<file path="src/rtl/mdu_result_buffer.sv">
// Result buffer between an issue stage and a multi-cycle MDU: launches the MDU,
// holds the selected result until consumed, and caches the last divide/remainder pair.
package mdu_result_buffer_pkg;
    typedef enum logic [3:0] {
        OP_MUL    = 4'd0,
        OP_MULH   = 4'd1,
        OP_MULHSU = 4'd2,
        OP_MULHU  = 4'd3,
        OP_DIV    = 4'd4,
        OP_DIVU   = 4'd5,
        OP_REM    = 4'd6,
        OP_REMU   = 4'd7,
        OP_CLMUL  = 4'd8,
        OP_CLMULH = 4'd9,
        OP_CLMULR = 4'd10
    } op_t;
endpackage

module mdu_result_buffer
    import mdu_result_buffer_pkg::*;
(
    input  logic        clk,
    input  logic        rst,
    input  logic        flush,
    input  logic        issue_valid,
    output logic        issue_ready,
    input  logic [3:0]  issue_op,
    input  logic [31:0] issue_rs1,
    input  logic [31:0] issue_rs2,
    output logic        mdu_req,
    input  logic        mdu_busy,
    input  logic [63:0] mul_ss,
    input  logic [63:0] mul_su,
    input  logic [63:0] mul_uu,
    input  logic [63:0] clmul,
    input  logic [31:0] div_s,
    input  logic [31:0] div_u,
    input  logic [31:0] rem_s,
    input  logic [31:0] rem_u,
    output logic        result_valid,
    output logic [31:0] result,
    input  logic        result_ready,
    output logic        cache_hit
);

    typedef enum logic [1:0] {
        ST_IDLE = 2'd0,
        ST_WAIT = 2'd1,
        ST_HOLD = 2'd2
    } state_t;

    state_t      state_r;
    state_t      state_next_s;
    logic [3:0]  op_r;
    logic [31:0] rs1_r;
    logic [31:0] rs2_r;
    logic [31:0] result_r;
    logic        cache_hit_r;
    logic        cache_valid_r;
    logic [31:0] c_rs1_r;
    logic [31:0] c_rs2_r;
    logic        c_signed_r;
    logic [31:0] c_quot_r;
    logic [31:0] c_rem_r;
    logic        accept_s;
    logic        hit_s;
    logic        capture_s;

    function automatic logic is_div_op(input logic [3:0] op);
        return (op == OP_DIV) || (op == OP_DIVU) || (op == OP_REM) || (op == OP_REMU);
    endfunction

    function automatic logic is_signed_div(input logic [3:0] op);
        return (op == OP_DIV) || (op == OP_REM);
    endfunction

    function automatic logic is_rem_op(input logic [3:0] op);
        return (op == OP_REM) || (op == OP_REMU);
    endfunction

    function automatic logic [31:0] select_result(
        input logic [3:0]  op,
        input logic [63:0] m_ss,
        input logic [63:0] m_su,
        input logic [63:0] m_uu,
        input logic [63:0] cl,
        input logic [31:0] d_s,
        input logic [31:0] d_u,
        input logic [31:0] r_s,
        input logic [31:0] r_u
    );
        logic [31:0] sel;
        case (op)
            OP_MUL:    sel = m_ss[31:0];
            OP_MULH:   sel = m_ss[63:32];
            OP_MULHSU: sel = m_su[63:32];
            OP_MULHU:  sel = m_uu[63:32];
            OP_DIV:    sel = d_s;
            OP_DIVU:   sel = d_u;
            OP_REM:    sel = r_s;
            OP_REMU:   sel = r_u;
            OP_CLMUL:  sel = cl[31:0];
            OP_CLMULH: sel = cl[63:32];
            OP_CLMULR: sel = cl[62:31];
            default:   sel = 32'd0;
        endcase
        return sel;
    endfunction

    // Reset also blocks accept so no MDU launch can escape during the reset cycle.
    assign issue_ready  = (state_r == ST_IDLE);
    assign accept_s     = issue_valid & issue_ready & ~flush & ~rst;
    assign hit_s        = accept_s & cache_valid_r & is_div_op(issue_op) &
                          (issue_rs1 == c_rs1_r) & (issue_rs2 == c_rs2_r) &
                          (is_signed_div(issue_op) == c_signed_r);
    assign mdu_req      = accept_s & ~hit_s;
    assign capture_s    = (state_r == ST_WAIT) & ~flush & ~mdu_busy;
    assign result_valid = (state_r == ST_HOLD);
    assign result       = result_r;
    assign cache_hit    = cache_hit_r;

    // State register.
    always_ff @(posedge clk) begin
        if (rst) begin
            state_r <= ST_IDLE;
        end else begin
            state_r <= state_next_s;
        end
    end

    // Next-state logic; flush outranks completion and consumption.
    always_comb begin
        state_next_s = state_r;
        case (state_r)
            ST_IDLE: begin
                if (accept_s) begin
                    state_next_s = hit_s ? ST_HOLD : ST_WAIT;
                end else begin
                    state_next_s = ST_IDLE;
                end
            end
            ST_WAIT: begin
                if (flush) begin
                    state_next_s = ST_IDLE;
                end else if (!mdu_busy) begin
                    state_next_s = ST_HOLD;
                end else begin
                    state_next_s = ST_WAIT;
                end
            end
            ST_HOLD: begin
                if (flush || result_ready) begin
                    state_next_s = ST_IDLE;
                end else begin
                    state_next_s = ST_HOLD;
                end
            end
            default: state_next_s = ST_IDLE;
        endcase
    end

    // Operand latch, result capture and divide-cache update.
    always_ff @(posedge clk) begin
        if (rst) begin
            op_r          <= 4'd0;
            rs1_r         <= 32'd0;
            rs2_r         <= 32'd0;
            result_r      <= 32'd0;
            cache_hit_r   <= 1'b0;
            cache_valid_r <= 1'b0;
            c_rs1_r       <= 32'd0;
            c_rs2_r       <= 32'd0;
            c_signed_r    <= 1'b0;
            c_quot_r      <= 32'd0;
            c_rem_r       <= 32'd0;
        end else begin
            if (accept_s) begin
                op_r  <= issue_op;
                rs1_r <= issue_rs1;
                rs2_r <= issue_rs2;
            end
            if (hit_s) begin
                result_r    <= is_rem_op(issue_op) ? c_rem_r : c_quot_r;
                cache_hit_r <= 1'b1;
            end else if (capture_s) begin
                result_r    <= select_result(op_r, mul_ss, mul_su, mul_uu, clmul,
                                             div_s, div_u, rem_s, rem_u);
                cache_hit_r <= 1'b0;
                if (is_div_op(op_r)) begin
                    cache_valid_r <= 1'b1;
                    c_rs1_r       <= rs1_r;
                    c_rs2_r       <= rs2_r;
                    c_signed_r    <= is_signed_div(op_r);
                    c_quot_r      <= is_signed_div(op_r) ? div_s : div_u;
                    c_rem_r       <= is_signed_div(op_r) ? rem_s : rem_u;
                end
            end
        end
    end

endmodule

</file>
<file path="config.mk">
export PLATFORM = ihp-sg13g2
export DESIGN_NAME = mdu_result_buffer
export DESIGN_NICKNAME = d
export VERILOG_FILES = /design/src/rtl/mdu_result_buffer.sv
export SDC_FILE = /design/constraint.sdc
export NUM_CORES = 1
export LEC_CHECK = 0
export BUFFER_PORTS_ARGS = -buffer_cell sg13g2_buf_2
export CAP_MARGIN = 20
export CORE_MARGIN = 30
export CORE_UTILIZATION = 54
export DETAILED_ROUTE_END_ITERATION = 7
export PLACE_DENSITY = 0.85
export SETUP_SLACK_MARGIN = 0.4
export SLEW_MARGIN = 20
export SYNTH_ARGS = -nofsm -noshare
export SYNTH_HDL_FRONTEND = slang
export SYNTH_SLANG_ARGS = --single-unit
</file>
<file path="constraint.sdc">
create_clock -name clk -period 2.55 [get_ports clk]
set_input_delay 0.51 -clock clk [delete_from_list [all_inputs] [get_ports clk]]
set_output_delay 0.51 -clock clk [all_outputs]
set_load 0.02 [all_outputs]
</file>
# After elaboration in Yosys (flattened, before gate mapping)

Cells that the tools add are included.

Register bits: 233
Bits in latches: 0
Bits in writable memories: 0
ROM bits: 0
Output and inout bits: 36
Memories kept: 0

Add/subtract/negate cells: 0
Multiply operators: 0
Divide/modulo/power cells: 0
Magnitude comparators: 0
Equality and inequality tests: 19
Shifts and indexed selects: 0
Mux-type cells: 14
Bitwise logic cells: 15
Reduce and logical (&&, ||, !) cells: 14

Operator list:

| operator             | number |
|---|---|
| $pmux W32 S11        | 1 |
| $mux W32             | 5 |
| $eq A32 B32 Y1       | 2 |
| $eq A4 B3 Y1 const B | 8 |
| $eq A4 B4 Y1 const B | 3 |
| $and A1 B1 Y1        | 11 |
| $logic_or A1 B1 Y1   | 10 |
| $mux W2              | 5 |
| $eq A4 B2 Y1 const B | 2 |
| $pmux W2 S3          | 1 |
| $eq A4 B1 Y1 const B | 1 |
| $logic_not A4 Y1     | 1 |
| $not A1 Y1           | 4 |
| $reduce_and A3 Y1    | 1 |
| $eq A2 B1 Y1 const B | 1 |
| $eq A2 B2 Y1 const B | 1 |
| $logic_not A2 Y1     | 1 |
| $mux W1              | 2 |
| $reduce_bool A2 Y1   | 1 |
| $eq A1 B1 Y1         | 1 |

# Depth between registers and ports, before layout

Gate-level depths: netlist of run 1.

Depth in word-level cells: 12
Depth in mapped cells: 12
Depth with buffers taken out: 6

# Least setup slack after synthesis of run 1

OpenSTA, ideal clock, no wires.

Path kind: input port to output port
From: in flush
To: out mdu_req
Data arrival time: 1.625 ns
Data required time: 2.040 ns
Path slack: 0.415 ns
Stages on the path: 12
Path buffers: 6
Path through: buf_4 nor4_2 and2_1 buf_2 nand4_1 nor4_2 buf_8 and2_2 buf_8 buf_16 buf_16 nor2_1

Cells in the longest elaborated chain, start to end: 10

RTL lines:

| item                         | RTL line | RTL |
|---|---|---|
| from (decl)                  | 24       | `input logic flush,` |
| $not A1 Y1 *                 | 112      | `assign accept_s = issue_valid & issue_ready & ~flush & ~rst;` |
| $and A1 B1 Y1 * (2 in a row) | 112      |  |
| $and A1 B1 Y1 (3 in a row)   | 113      | `assign hit_s = accept_s & cache_valid_r & is_div_op(issue_op) &` |
| $and A1 B1 Y1 (2 in a row)   | 114      | `(issue_rs1 == c_rs1_r) & (issue_rs2 == c_rs2_r) &` |
| $not A1 Y1 (no line)         | n/a      |  |
| $and A1 B1 Y1 *              | 116      | `assign mdu_req = accept_s & ~hit_s;` |
| to (decl)                    | 30       | `output logic mdu_req,` |

Mark *: on every way between the ends. The rest lies on a longest branch, timed or not.

# Worst setup path in the final report of run 1

From: in issue_rs2[5]
To: out mdu_req

Cells in the longest elaborated chain, start to end: 5

RTL lines:

| item                       | RTL line | RTL |
|---|---|---|
| from (decl)                | 29       | `input logic [31:0] issue_rs2,` |
| $eq A32 B32 Y1             | 114      |  |
| $and A1 B1 Y1 (2 in a row) | 114      |  |
| $not A1 Y1 (no line)       | n/a      |  |
| $and A1 B1 Y1              | 116      |  |

No other way between the ends.

==> metrics.csv, run 1 <==
stage;metric;value;unit
placement;io_buffers;429;
routing;remaining_drc_errors;0;
global_routing;grt_pass1_wl;133;mm
synthesis;yosysMostFrequentCell;nand2_1;
routing;drt-initial-drc-count;1715;
die;initial_core_util;54.7;%
sta;drv_fanout;0;
die;die_width;285;um
global_routing;grt_usage;14.6;%
critical_path;crit_family;simple AND/OR/NAND/NOR gates;
synthesis;yosysWarningCount;1;
die;fp-row-count;59;
synthesis;synthTopCellsByArea;dfrbpq_1 42%, mux2_1 10%, nand2_1 8.5%;
critical_path;cp_num_buf_inv;2;
critical_path;cp-end-kind;output pin;
global_routing;grt_pass1_vias;16510;
sta;hold_viol;0;
critical_path;critical-path-slowest-cell;nor4_2;
synthesis;synth_top_area_cell;dfrbpq_1;
synthesis;synth_cell_types;35;
die;die_area;81500;um^2
placement;placed_cells;2563;
min_path;hp-class;reg -> reg;
cts;clk_latency;290;ps
sta;finalCritPeriodShare;85.5;%
sta;setup_viol;0;
routing;dr.pass1.iters;5;
synthesis;synth_common_cells;321 x nand2_1, 233 x dfrbpq_1, 182 x nor2_1;
die;dieHeight;285;um
power_and_ir_drop;p_leak;1.15;uW
synthesis;synth_xor_area_share;2.80;%
global_routing;antenna_found_initial;0;
synthesis;synth_compound_area_share;13.1;%
placement;hpwl;79.8;mm
sta;fin_crit;2180;ps
sta;grt_setup_unrepaired;yes;
critical_path;critical_path_depth;8;
critical_path;cp-start-kind;input pin;
cts;path_clk_slew;20;ps
power_and_ir_drop;power.density;266;nW/um^2
routing;dr_total_vias;17127;
routing;routed_wl;94.5;mm
sta;worst_pin_slew;626;ps
critical_path;crit_end;mdu_req;
sta;tns;0;ps
critical_path;reg2reg_depth;9;
min_path;hold_depth;2;
cts;clock_sinks;233;
critical_path;worstReg2RegEnd;result[3]$_SDFFE_PP0P_;
synthesis;ys.flop_type;dfrbpq_1;
sta;fmax;459;MHz
routing;drt-wirelength-per-cell;36.2;um
synthesis;synth_top_area_share;41.6;%
critical_path;path_class;in -> out;
synthesis;synth_comb_area_leader;simple AND/OR/NAND/NOR gates;
placement;place_congestion;0.694;
critical_path;crit_chain;buf_2 > nor2b_1 > nor4_1 > nand4_1 > nor4_2 > and2_2 > nor2_2 > buf_4;
finish;num-fill-cells;2407;
synthesis;syn_avg_cell_area;15.0;um^2
finish;layout.area.seq;11400;um^2
die;ioPinCount;494;
cts;tritoncts;done;
global_routing;grt-ovfl-total;0;
cts;clockBufferDepth;3;
synthesis;seq_area_frac_synth;41.6;%
critical_path;cp.required;2040;ps
critical_path;cp_slowest_stage_delay;250;ps
power_and_ir_drop;power;9330;uW
job;maxCapViolCount;0;
sta;fin_skew;7.86;ps
synthesis;ys_ff_latch;233;
cts;cts_root_buf;buf_8;
finish;layout-drive-gt1-share;19.5;%
finish;multi_input_area;14400;um^2
outcome;status;finished, final reports clean;
finish;antenna_cells;0;
finish;syn_to_final_growth;27.8;%
routing;ant_nets;0;
finish;final_cell_count_no_fill;2611;
synthesis;synthMuxAreaShare;11.5;%
synthesis;netlist_area;27400;um^2
critical_path;r2r_slack;520;ps
die;nWellTaps;0;
synthesis;synthCells;1834;
finish;utilization;69.9;%
critical_path;cp.arrival;1670;ps
finish;nets;3067;
global_routing;grt_max_degree;9;
cts;cts_htree_levels;3;
power_and_ir_drop;ir_drop;7.30;mV
critical_path;r2r-start;op_r[0]$_SDFFE_PP0P_;
synthesis;synthSimpleGateAreaFrac;24.6;%
critical_path;cp_max_fo;3;
routing;vias_per_cell;6.56;
sta;slew_viol_final;0;
die;design.core.area;50200;um^2
sta;holdWs;289;ps
sta;slew_headroom;75.1;%
critical_path;startpoint;issue_rs2[5];
cts;cts_buffers;39;
## logic make-up (layout without fill, tap and decap cells)
| logic type | Yosys count | count (layout) |
|---|---|---|
| mux | 165 | 165 |
| simple gates | 827 | 827 |
| buf+inv | 196 | 741 |
| compound gates | 359 | 359 |
| xor+xnor | 53 | 53 |
| other cells | 1 | 233 |
| flops | 233 | 233 |
## worst register-to-register path, stage delays in order (launching register included)
cell and delay (ps):
dfrbpq_1 320, buf_2 200, buf_1 180, buf_2 190, mux2_1 190, a221oi_1 130, a21oi_1 110, a221oi_1 320
a221oi_1 140, a21o_1 130
## cell type report
type | count | share of cell area (%)
Timing Repair Buffer | 679 | 16.4
Sequential cell | 233 | 32.5
Tie cell | 233 | 4.82
Inverter | 19 | 0.310
Clock buffer | 42 | 4.87
Multi-Input combinational cell | 1404 | 41.0
Clock inverter | 1 | 0.0155
## routing by layer
| layer | global-route usage, % | vias to the layer above | wire, um |
|---|---|---|---|
| Metal5 | 0.532 | - | 1330 |
| Metal4 | 2.22 | 76 | 10100 |
| Metal3 | 22.6 | 1247 | 40800 |
| Metal2 | 34.6 | 7916 | 42300 |
| Metal1 | - | 7888 | - |
## cells in the final DEF, fill, tap and decap left out, types with 9 or more instances in the layout
cell / count
nor2b_1: 42
a21o_1: 17
nor4_2: 9
o21ai_1: 111
nor3_1: 85
nor2_1: 180
dfrbpq_1: 233
nand2_1: 321
a22oi_1: 64
mux2_1: 157
nand3_1: 106
a21oi_1: 135
buf_16: 33
xor2_1: 42
buf_1: 230
and2_1: 21
buf_8: 10
nor4_1: 24
inv_1: 19
buf_2: 446
a221oi_1: 32
nand4_1: 10
tiehi: 233
xnor2_1: 11
## timing repair
item / CTS / global route
pin swaps: 6 / 3
gates resized for setup: 9 / 6
setup buffers: 3 / 2
setup endpoints to repair: 7 / 4
hold buffers: 0 / 0
## power breakdown
| part | total [uW] | switching (uW) | internal (uW) |
|---|---|---|---|
| clock | 3230 | 1090 | 2140 |
| combinational | 1020 | 582 | 440 |
| sequential | 5080 | 32.0 | 5050 |
| total | 9330 | 1700 | 7620 |
## sequential cells by signal, summed over array words and instances (netlist names), 2 cells and up
register	flops
c_rs2_r	32
result	32
c_rem_r	32
state_r	2
op_r	4
rs1_r	32
c_rs1_r	32
c_quot_r	32
rs2_r	32
## how the worst min path moves through the flow
| stage | to | startpoint | slack, ps |
|---|---|---|---|
| floorplan | rs1_r[0]$_SDFFE_PP0P_ | rs1_r[0]$_SDFFE_PP0P_ | 270 |
| global placement | c_rs2_r[18]$_SDFFE_PP0P_ | rs2_r[18]$_SDFFE_PP0P_ | 280 |
| detailed placement | c_rs2_r[12]$_SDFFE_PP0P_ | rs2_r[12]$_SDFFE_PP0P_ | 280 |
| CTS | c_rs1_r[27]$_SDFFE_PP0P_ | rs1_r[27]$_SDFFE_PP0P_ | 290 |
| global route | c_rs2_r[12]$_SDFFE_PP0P_ | rs2_r[12]$_SDFFE_PP0P_ | 300 |
| finish | c_rs2_r[12]$_SDFFE_PP0P_ | rs2_r[12]$_SDFFE_PP0P_ | 290 |
## stage by stage
stage / worst slack [ps] / cell area, um^2
after floorplan: 415 / 29100
after global placement: 151 / 33200
after detailed placement: 37.6 / 33200
after CTS: 397 / 35000
after global routing: 311 / 35100
final: 369 / 35100
Power figures use the tool's default switching activity.
==> run 2: changes to the inputs <==
CORE_UTILIZATION = 55   (was 54)
PLACE_DENSITY = 0.86   (was 0.85)
clock period = 2.6 ns   (was 2.55 ns; I/O delays follow)
==> metrics.csv, run 2 (synthesis results as in run 1) <==
stage;metric;value;unit;change
sta;finalCritPeriodShare;85.0;%;
cts;clock_sinks;233;;unchanged
die;ioPinCount;494;;unchanged
routing;wl_metal3;41.2;mm;was 40.8 mm
global_routing;antenna_found_initial;0;;unchanged
sta;drv_fanout;0;;unchanged
die;die_area;80300;um^2;was 81500 um^2
global_routing;grt_max_degree;9;;unchanged
routing;metal2Wirelength;42.2;mm;was 42.3 mm
cts;clk_latency;290;ps;about the same
global_routing;grt-ovfl-total;0;;unchanged
min_path;hold_depth;2;;unchanged
critical_path;cp_max_fo;2;;was 3
critical_path;cp-end-kind;output pin;;unchanged
sta;hold_viol;0;;unchanged
finish;final_common_cell;buf_2;;unchanged
routing;ant_nets;0;;unchanged
cts;clockBufferDepth;3;;unchanged
die;fp-row-count;59;;unchanged
job;maxCapViolCount;0;;unchanged
critical_path;path_class;in -> out;;unchanged
power_and_ir_drop;swShare;18.4;%;was 18.3%
sta;fin_crit;2210;ps;
routing;routed_wl;94.2;mm;was 94.5 mm
power_and_ir_drop;power.density;261;nW/um^2;was 266 nW/um^2
routing;remaining_drc_errors;0;;unchanged
routing;vias_per_cell;6.51;;was 6.56
min_path;hp-class;reg -> reg;;unchanged
sta;setup_viol;0;;unchanged
sta;tns;0;ps;unchanged
die;dieHeight;283;um;was 285 um
finish;antenna_cells;0;;unchanged
placement;placed_cell_area;33200;um^2;about the same
routing;dr.pass1.iters;5;;unchanged
finish;design_area;35100;um^2;about the same
power_and_ir_drop;clkPwrFrac;34.7;%;was 34.6%
routing;drt-wirelength-per-cell;36.2;um;about the same
sta;fin_skew;8.82;ps;was 7.86 ps
critical_path;cp-start-kind;input pin;;unchanged
outcome;status;finished, final reports clean;;unchanged
die;design.core.area;49700;um^2;was 50200 um^2
cts;path_clk_slew;20;ps;about the same
placement;place_congestion;0.692;;was 0.694
power_and_ir_drop;p_leak;1.13;uW;was 1.15 uW
routing;drt-initial-drc-count;1691;;was 1715
global_routing;grt_pass1_vias;16531;;was 16510
sta;fmax;453;MHz;
cts;cts_root_buf;buf_8;;unchanged
power_and_ir_drop;sequentialPowerShare;54.4;%;about the same
critical_path;cp.required;2080;ps;was 2040 ps
placement;hpwl;80.1;mm;was 79.8 mm
critical_path;reg2reg_depth;7;;was 9
finish;syn_to_final_growth;27.9;%;was 27.8%
routing;wl_metal4;10.3;mm;was 10.1 mm
cts;cts_htree_levels;3;;unchanged
finish;num-fill-cells;2275;;was 2407
power_and_ir_drop;combPwrFrac;11.0;%;about the same
sta;worst_pin_slew;644;ps;was 626 ps
power_and_ir_drop;p_sw;1680;uW;was 1700 uW
die;nWellTaps;0;;unchanged
cts;cts_buffers;39;;unchanged
routing;dr_total_vias;16943;;was 17127
critical_path;cp.arrival;1690;ps;was 1670 ps
finish;mostFrequentLayoutCells;437 x buf_2, 321 x nand2_1, 233 x dfrbpq_1, 233 x tiehi, 225 x buf_1;;was 446 x buf_2, 321 x nand2_1, 233 x dfrbpq_1, 233 x tiehi, 230 x buf_1
die;die_width;283;um;was 285 um
power_and_ir_drop;internal-power;7480;uW;was 7620 uW
sta;slew_viol_final;0;;unchanged
finish;nets;3060;;was 3067
placement;io_buffers;429;;unchanged
global_routing;grt_pass1_wl;133;mm;about the same
sta;slew_headroom;74.3;%;was 75.1%
cts;tritoncts;done;;unchanged
finish;layout-drive-gt1-share;19.2;%;was 19.5%
global_routing;grt_usage;14.8;%;was 14.6%
die;initial_core_util;55.2;%;was 54.7%
power_and_ir_drop;ir_drop;6.51;mV;was 7.30 mV
sta;grt_setup_unrepaired;yes;;unchanged
==> run 2: area by class of cell <==
| class | count | area [um^2] | share of cell area [%] |
|---|---|---|---|
| Multi-Input combinational cell | 1404 | 14400 | 40.9 |
| Sequential cell | 233 | 11400 | 32.5 |
| Timing Repair Buffer | 672 | 5790 | 16.5 |
| Clock buffer | 42 | 1710 | 4.87 |
| Tie cell | 233 | 1690 | 4.82 |
| Inverter | 19 | 109 | 0.310 |
| Clock inverter | 1 | 5.44 | 0.0155 |
==> run 2: final timing paths <==
| check | from | endpoint | slack (ps) |
|---|---|---|---|
| worst min register to register | rs2_r[7]$_SDFFE_PP0P_ | c_rs2_r[7]$_SDFFE_PP0P_ | 290 |
| worst max register to register | op_r[3]$_SDFFE_PP0P_ | c_quot_r[26]$_SDFFE_PP0P_ | 550 |
| worst max-delay path | issue_rs1[30] | mdu_req | 390 |
| worst min-delay path | rs2_r[7]$_SDFFE_PP0P_ | c_rs2_r[7]$_SDFFE_PP0P_ | 290 |
==> run 2: power groups by stage <==
stage,sequential (uW),combinational (uW),clock [uW]
detailed placement,5020,950,0
CTS,4980,958,3170
floorplan,5010,504,0
finish,4980,1000,3180
global route,4980,1060,3300
global placement,5010,930,0
==> run 2: per-layer routing <==
layer | part of all wire, % | vias up | global-route usage, %
Metal1 | - | 7880 | -
Metal2 | 45 | 7812 | 34.8
Metal3 | 44 | 1181 | 23.1
Metal4 | 11 | 70 | 2.78
Metal5 | 0.58 | - | 0.0426
==> run 2: per-stage QoR <==
| stage | cells | total power (uW) | utilization, % | hold WS (ps) | worst slack (ps) |
|---|---|---|---|---|---|
| 2_1_floorplan | 2066 | 5510 | - | 272 | 445 |
| 3_3_place_gp | 2558 | 5940 | 66.8 | 277 | 183 |
| 3_5_place_dp | 2558 | 5970 | 66.8 | 286 | 109 |
| 4_1_cts | 2602 | 9110 | 70.5 | 291 | 380 |
| 5_1_grt | 2604 | 9340 | 70.6 | 301 | 337 |
| 6_report | 2604 | 9160 | 70.6 | 293 | 391 |
==> run 2: what timing repair did <==
action,CTS,global route
setup buffers,1,2
gates resized for setup,8,6
hold buffers,0,0
pin swaps,3,7
setup endpoints to repair,1,1
gates cloned,0,0
==> run 2: critical path, cell delays in order <==
cell,delay [ps]
buf_2,70
xor2_1,120
nor4_2,200
nand4_1,250
nor4_2,150
buf_4,140
and2_2,120
nor2_2,50
buf_8,80
==> run 3: changes to the inputs <==
CORE_UTILIZATION = 54   (was 55)
PLACE_DENSITY = 0.85   (was 0.86)
clock period = 2.1 ns   (was 2.6 ns; I/O delays follow)
==> metrics.csv, run 3 (synthesis results as in run 1) <==
stage;metric;value;unit;change
power_and_ir_drop;clkPwrFrac;34.7;%;about the same
placement;hpwl;80.7;mm;was 80.1 mm
die;die_width;285;um;was 283 um
routing;dr.pass1.iters;5;;unchanged
sta;setup_viol;0;;unchanged
critical_path;cp-start-kind;input pin;;unchanged
global_routing;grt_usage;14.7;%;was 14.8%
finish;final_common_cell;buf_2;;unchanged
job;maxCapViolCount;0;;unchanged
critical_path;cp_max_fo;2;;unchanged
cts;path_clk_slew;30;ps;was 20 ps
critical_path;crit_chain;buf_8 > xor2_1 > nor4_2 > buf_2 > nand4_1 > nor4_2 > buf_2 > and2_2 > nor2_2 > buf_8;;was buf_2 > xor2_1 > nor4_2 > nand4_1 > nor4_2 > buf_4 > and2_2 > nor2_2 > buf_8
cts;cts_buffers;39;;unchanged
die;ioPinCount;494;;unchanged
cts;cts_htree_levels;3;;unchanged
cts;clock_sinks;233;;unchanged
finish;mostFrequentLayoutCells;473 x buf_2, 316 x nand2_1, 233 x tiehi;;was 437 x buf_2, 321 x nand2_1, 233 x dfrbpq_1, 233 x tiehi, 225 x buf_1
critical_path;cp.arrival;1590;ps;was 1690 ps
finish;layout-drive-gt1-share;21.6;%;was 19.2%
routing;remaining_drc_errors;0;;unchanged
sta;fin_skew;12.3;ps;was 8.82 ps
critical_path;path_class;in -> out;;unchanged
global_routing;grt_pass1_vias;16680;;was 16531
cts;clk_latency;290;ps;about the same
finish;final_cell_count_no_fill;2635;;was 2604
sta;grt_setup_unrepaired;yes;;unchanged
sta;worst_pin_slew;476;ps;was 644 ps
sta;fmax;497;MHz;
power_and_ir_drop;power.density;320;nW/um^2;was 261 nW/um^2
placement;place_congestion;0.689;;was 0.692
sta;drv_fanout;0;;unchanged
global_routing;antenna_found_initial;0;;unchanged
routing;routed_wl;95.2;mm;was 94.2 mm
global_routing;grt_pass1_wl;134;mm;was 133 mm
critical_path;critical-path-slowest-cell;nand4_1;;unchanged
routing;dr_total_vias;17304;;was 16943
critical_path;cp_slowest_stage_delay;170;ps;was 250 ps
power_and_ir_drop;swShare;18.4;%;about the same
routing;vias_per_cell;6.57;;was 6.51
placement;placed_cells;2587;;was 2558
die;initial_core_util;54.7;%;was 55.2%
sta;fin_crit;2010;ps;
die;dieHeight;285;um;was 283 um
power_and_ir_drop;ir_drop;13.7;mV;was 6.51 mV
critical_path;cp-end-kind;output pin;;unchanged
cts;cts_root_buf;buf_8;;unchanged
global_routing;grt_max_degree;9;;unchanged
cts;tritoncts;done;;unchanged
sta;tns;0;ps;unchanged
critical_path;cp.required;1680;ps;was 2080 ps
routing;ant_nets;0;;unchanged
cts;clockBufferDepth;3;;unchanged
finish;num-fill-cells;2293;;was 2275
finish;syn_to_final_growth;29.7;%;was 27.9%
sta;hold_viol;0;;unchanged
sta;slew_viol_final;0;;unchanged
die;nWellTaps;0;;unchanged
critical_path;cp_num_buf_inv;4;;was 3
power_and_ir_drop;p_sw;2100;uW;was 1680 uW
die;design.core.area;50200;um^2;was 49700 um^2
die;fp-row-count;59;;unchanged
cts;cts_hold_buf;0;;unchanged
routing;drt-wirelength-per-cell;36.1;um;was 36.2 um
routing;drt-initial-drc-count;1702;;was 1691
sta;finalCritPeriodShare;95.8;%;
critical_path;crit_family;simple AND/OR/NAND/NOR gates;;unchanged
placement;io_buffers;429;;unchanged
power_and_ir_drop;combPwrFrac;11.1;%;was 11.0%
outcome;status;finished, final reports clean;;unchanged
die;die_area;81500;um^2;was 80300 um^2
power_and_ir_drop;sequentialPowerShare;54.2;%;was 54.4%
finish;antenna_cells;0;;unchanged
global_routing;grt-ovfl-total;0;;unchanged
finish;nets;3091;;was 3060
min_path;hp-class;reg -> reg;;unchanged
power_and_ir_drop;internal-power;9270;uW;was 7480 uW
power_and_ir_drop;p_leak;1.15;uW;was 1.13 uW
sta;slew_headroom;81.0;%;was 74.3%
==> run 3: cell types whose count changed in the layout (fill, tap and decap cells not counted), sizes merged <==
| cell | delta |
|---|---|
| buf | +31 |
==> run 3: per-layer routing <==
metal / GRT usage (%) / routed length (um)
Metal4: 2.52 / 10200
Metal2: 34.9 / 43500
Metal5: 0.224 / 918
Metal3: 22.8 / 40500
==> run 3: worst paths after layout <==
check	from	endpoint	slack, ps	cells after the start
setup / recovery	issue_rs1[13]	mdu_req	90	10
hold / removal	rs2_r[19]$_SDFFE_PP0P_	c_rs2_r[19]$_SDFFE_PP0P_	290	2
setup reg to reg	c_rs1_r[13]$_SDFFE_PP0P_	result[9]$_SDFFE_PP0P_	240	12
hold reg to reg	rs2_r[19]$_SDFFE_PP0P_	c_rs2_r[19]$_SDFFE_PP0P_	290	2
==> run 3: metrics by stage <==
stage / worst slack (ps) / util (%) / cell area (um^2) / power, uW / hold WS [ps]
5_1_grt: -50.7 / 70.9 / 35600 / 11600 / 271
3_3_place_gp: -35.0 / 66.7 / 33500 / 7370 / 277
6_report: 87.7 / 70.9 / 35600 / 11400 / 290
3_5_place_dp: -72.8 / 66.7 / 33500 / 7400 / 285
2_1_floorplan: 161 / - / 29200 / 6830 / 272
4_1_cts: 50.0 / 70.4 / 35400 / 11300 / 262
==> run 3: power by group through the flow <==
| stage | Combinational (uW) | Sequential (uW) | Clock (uW) |
|---|---|---|---|
| 4_1_cts | 1200 | 6160 | 3940 |
| 3_5_place_dp | 1190 | 6210 | 0 |
| 2_1_floorplan | 627 | 6200 | 0 |
| 6_report | 1260 | 6160 | 3940 |
| 3_3_place_gp | 1170 | 6210 | 0 |
| 5_1_grt | 1330 | 6170 | 4100 |
==> run 3: repair_timing <==
item,in CTS,in global routing
setup buffers,2,3
pin swaps,6,7
hold endpoints to repair,0,0
cloned,0,0
gates resized for setup,22,42
endpoints found under the setup margin,135,147
==> run 3: final cells by class <==
class                      instances  area [um^2]  area share (%)
sequential                       233        11400            32.1
timing repair buffer             703         6210            17.5
multi-input combinational       1404        14400            40.6
inverter                          19          109           0.306
tie                              233         1690            4.75
clock buffer                      42         1710            4.80
clock inverter                     1         5.44          0.0153
==> run 3: tightest hold or removal path, cell delays in order, from the launching register on <==
cell	delay, ps
dfrbpq_1	170
nand2_1	40
a21oi_1	50
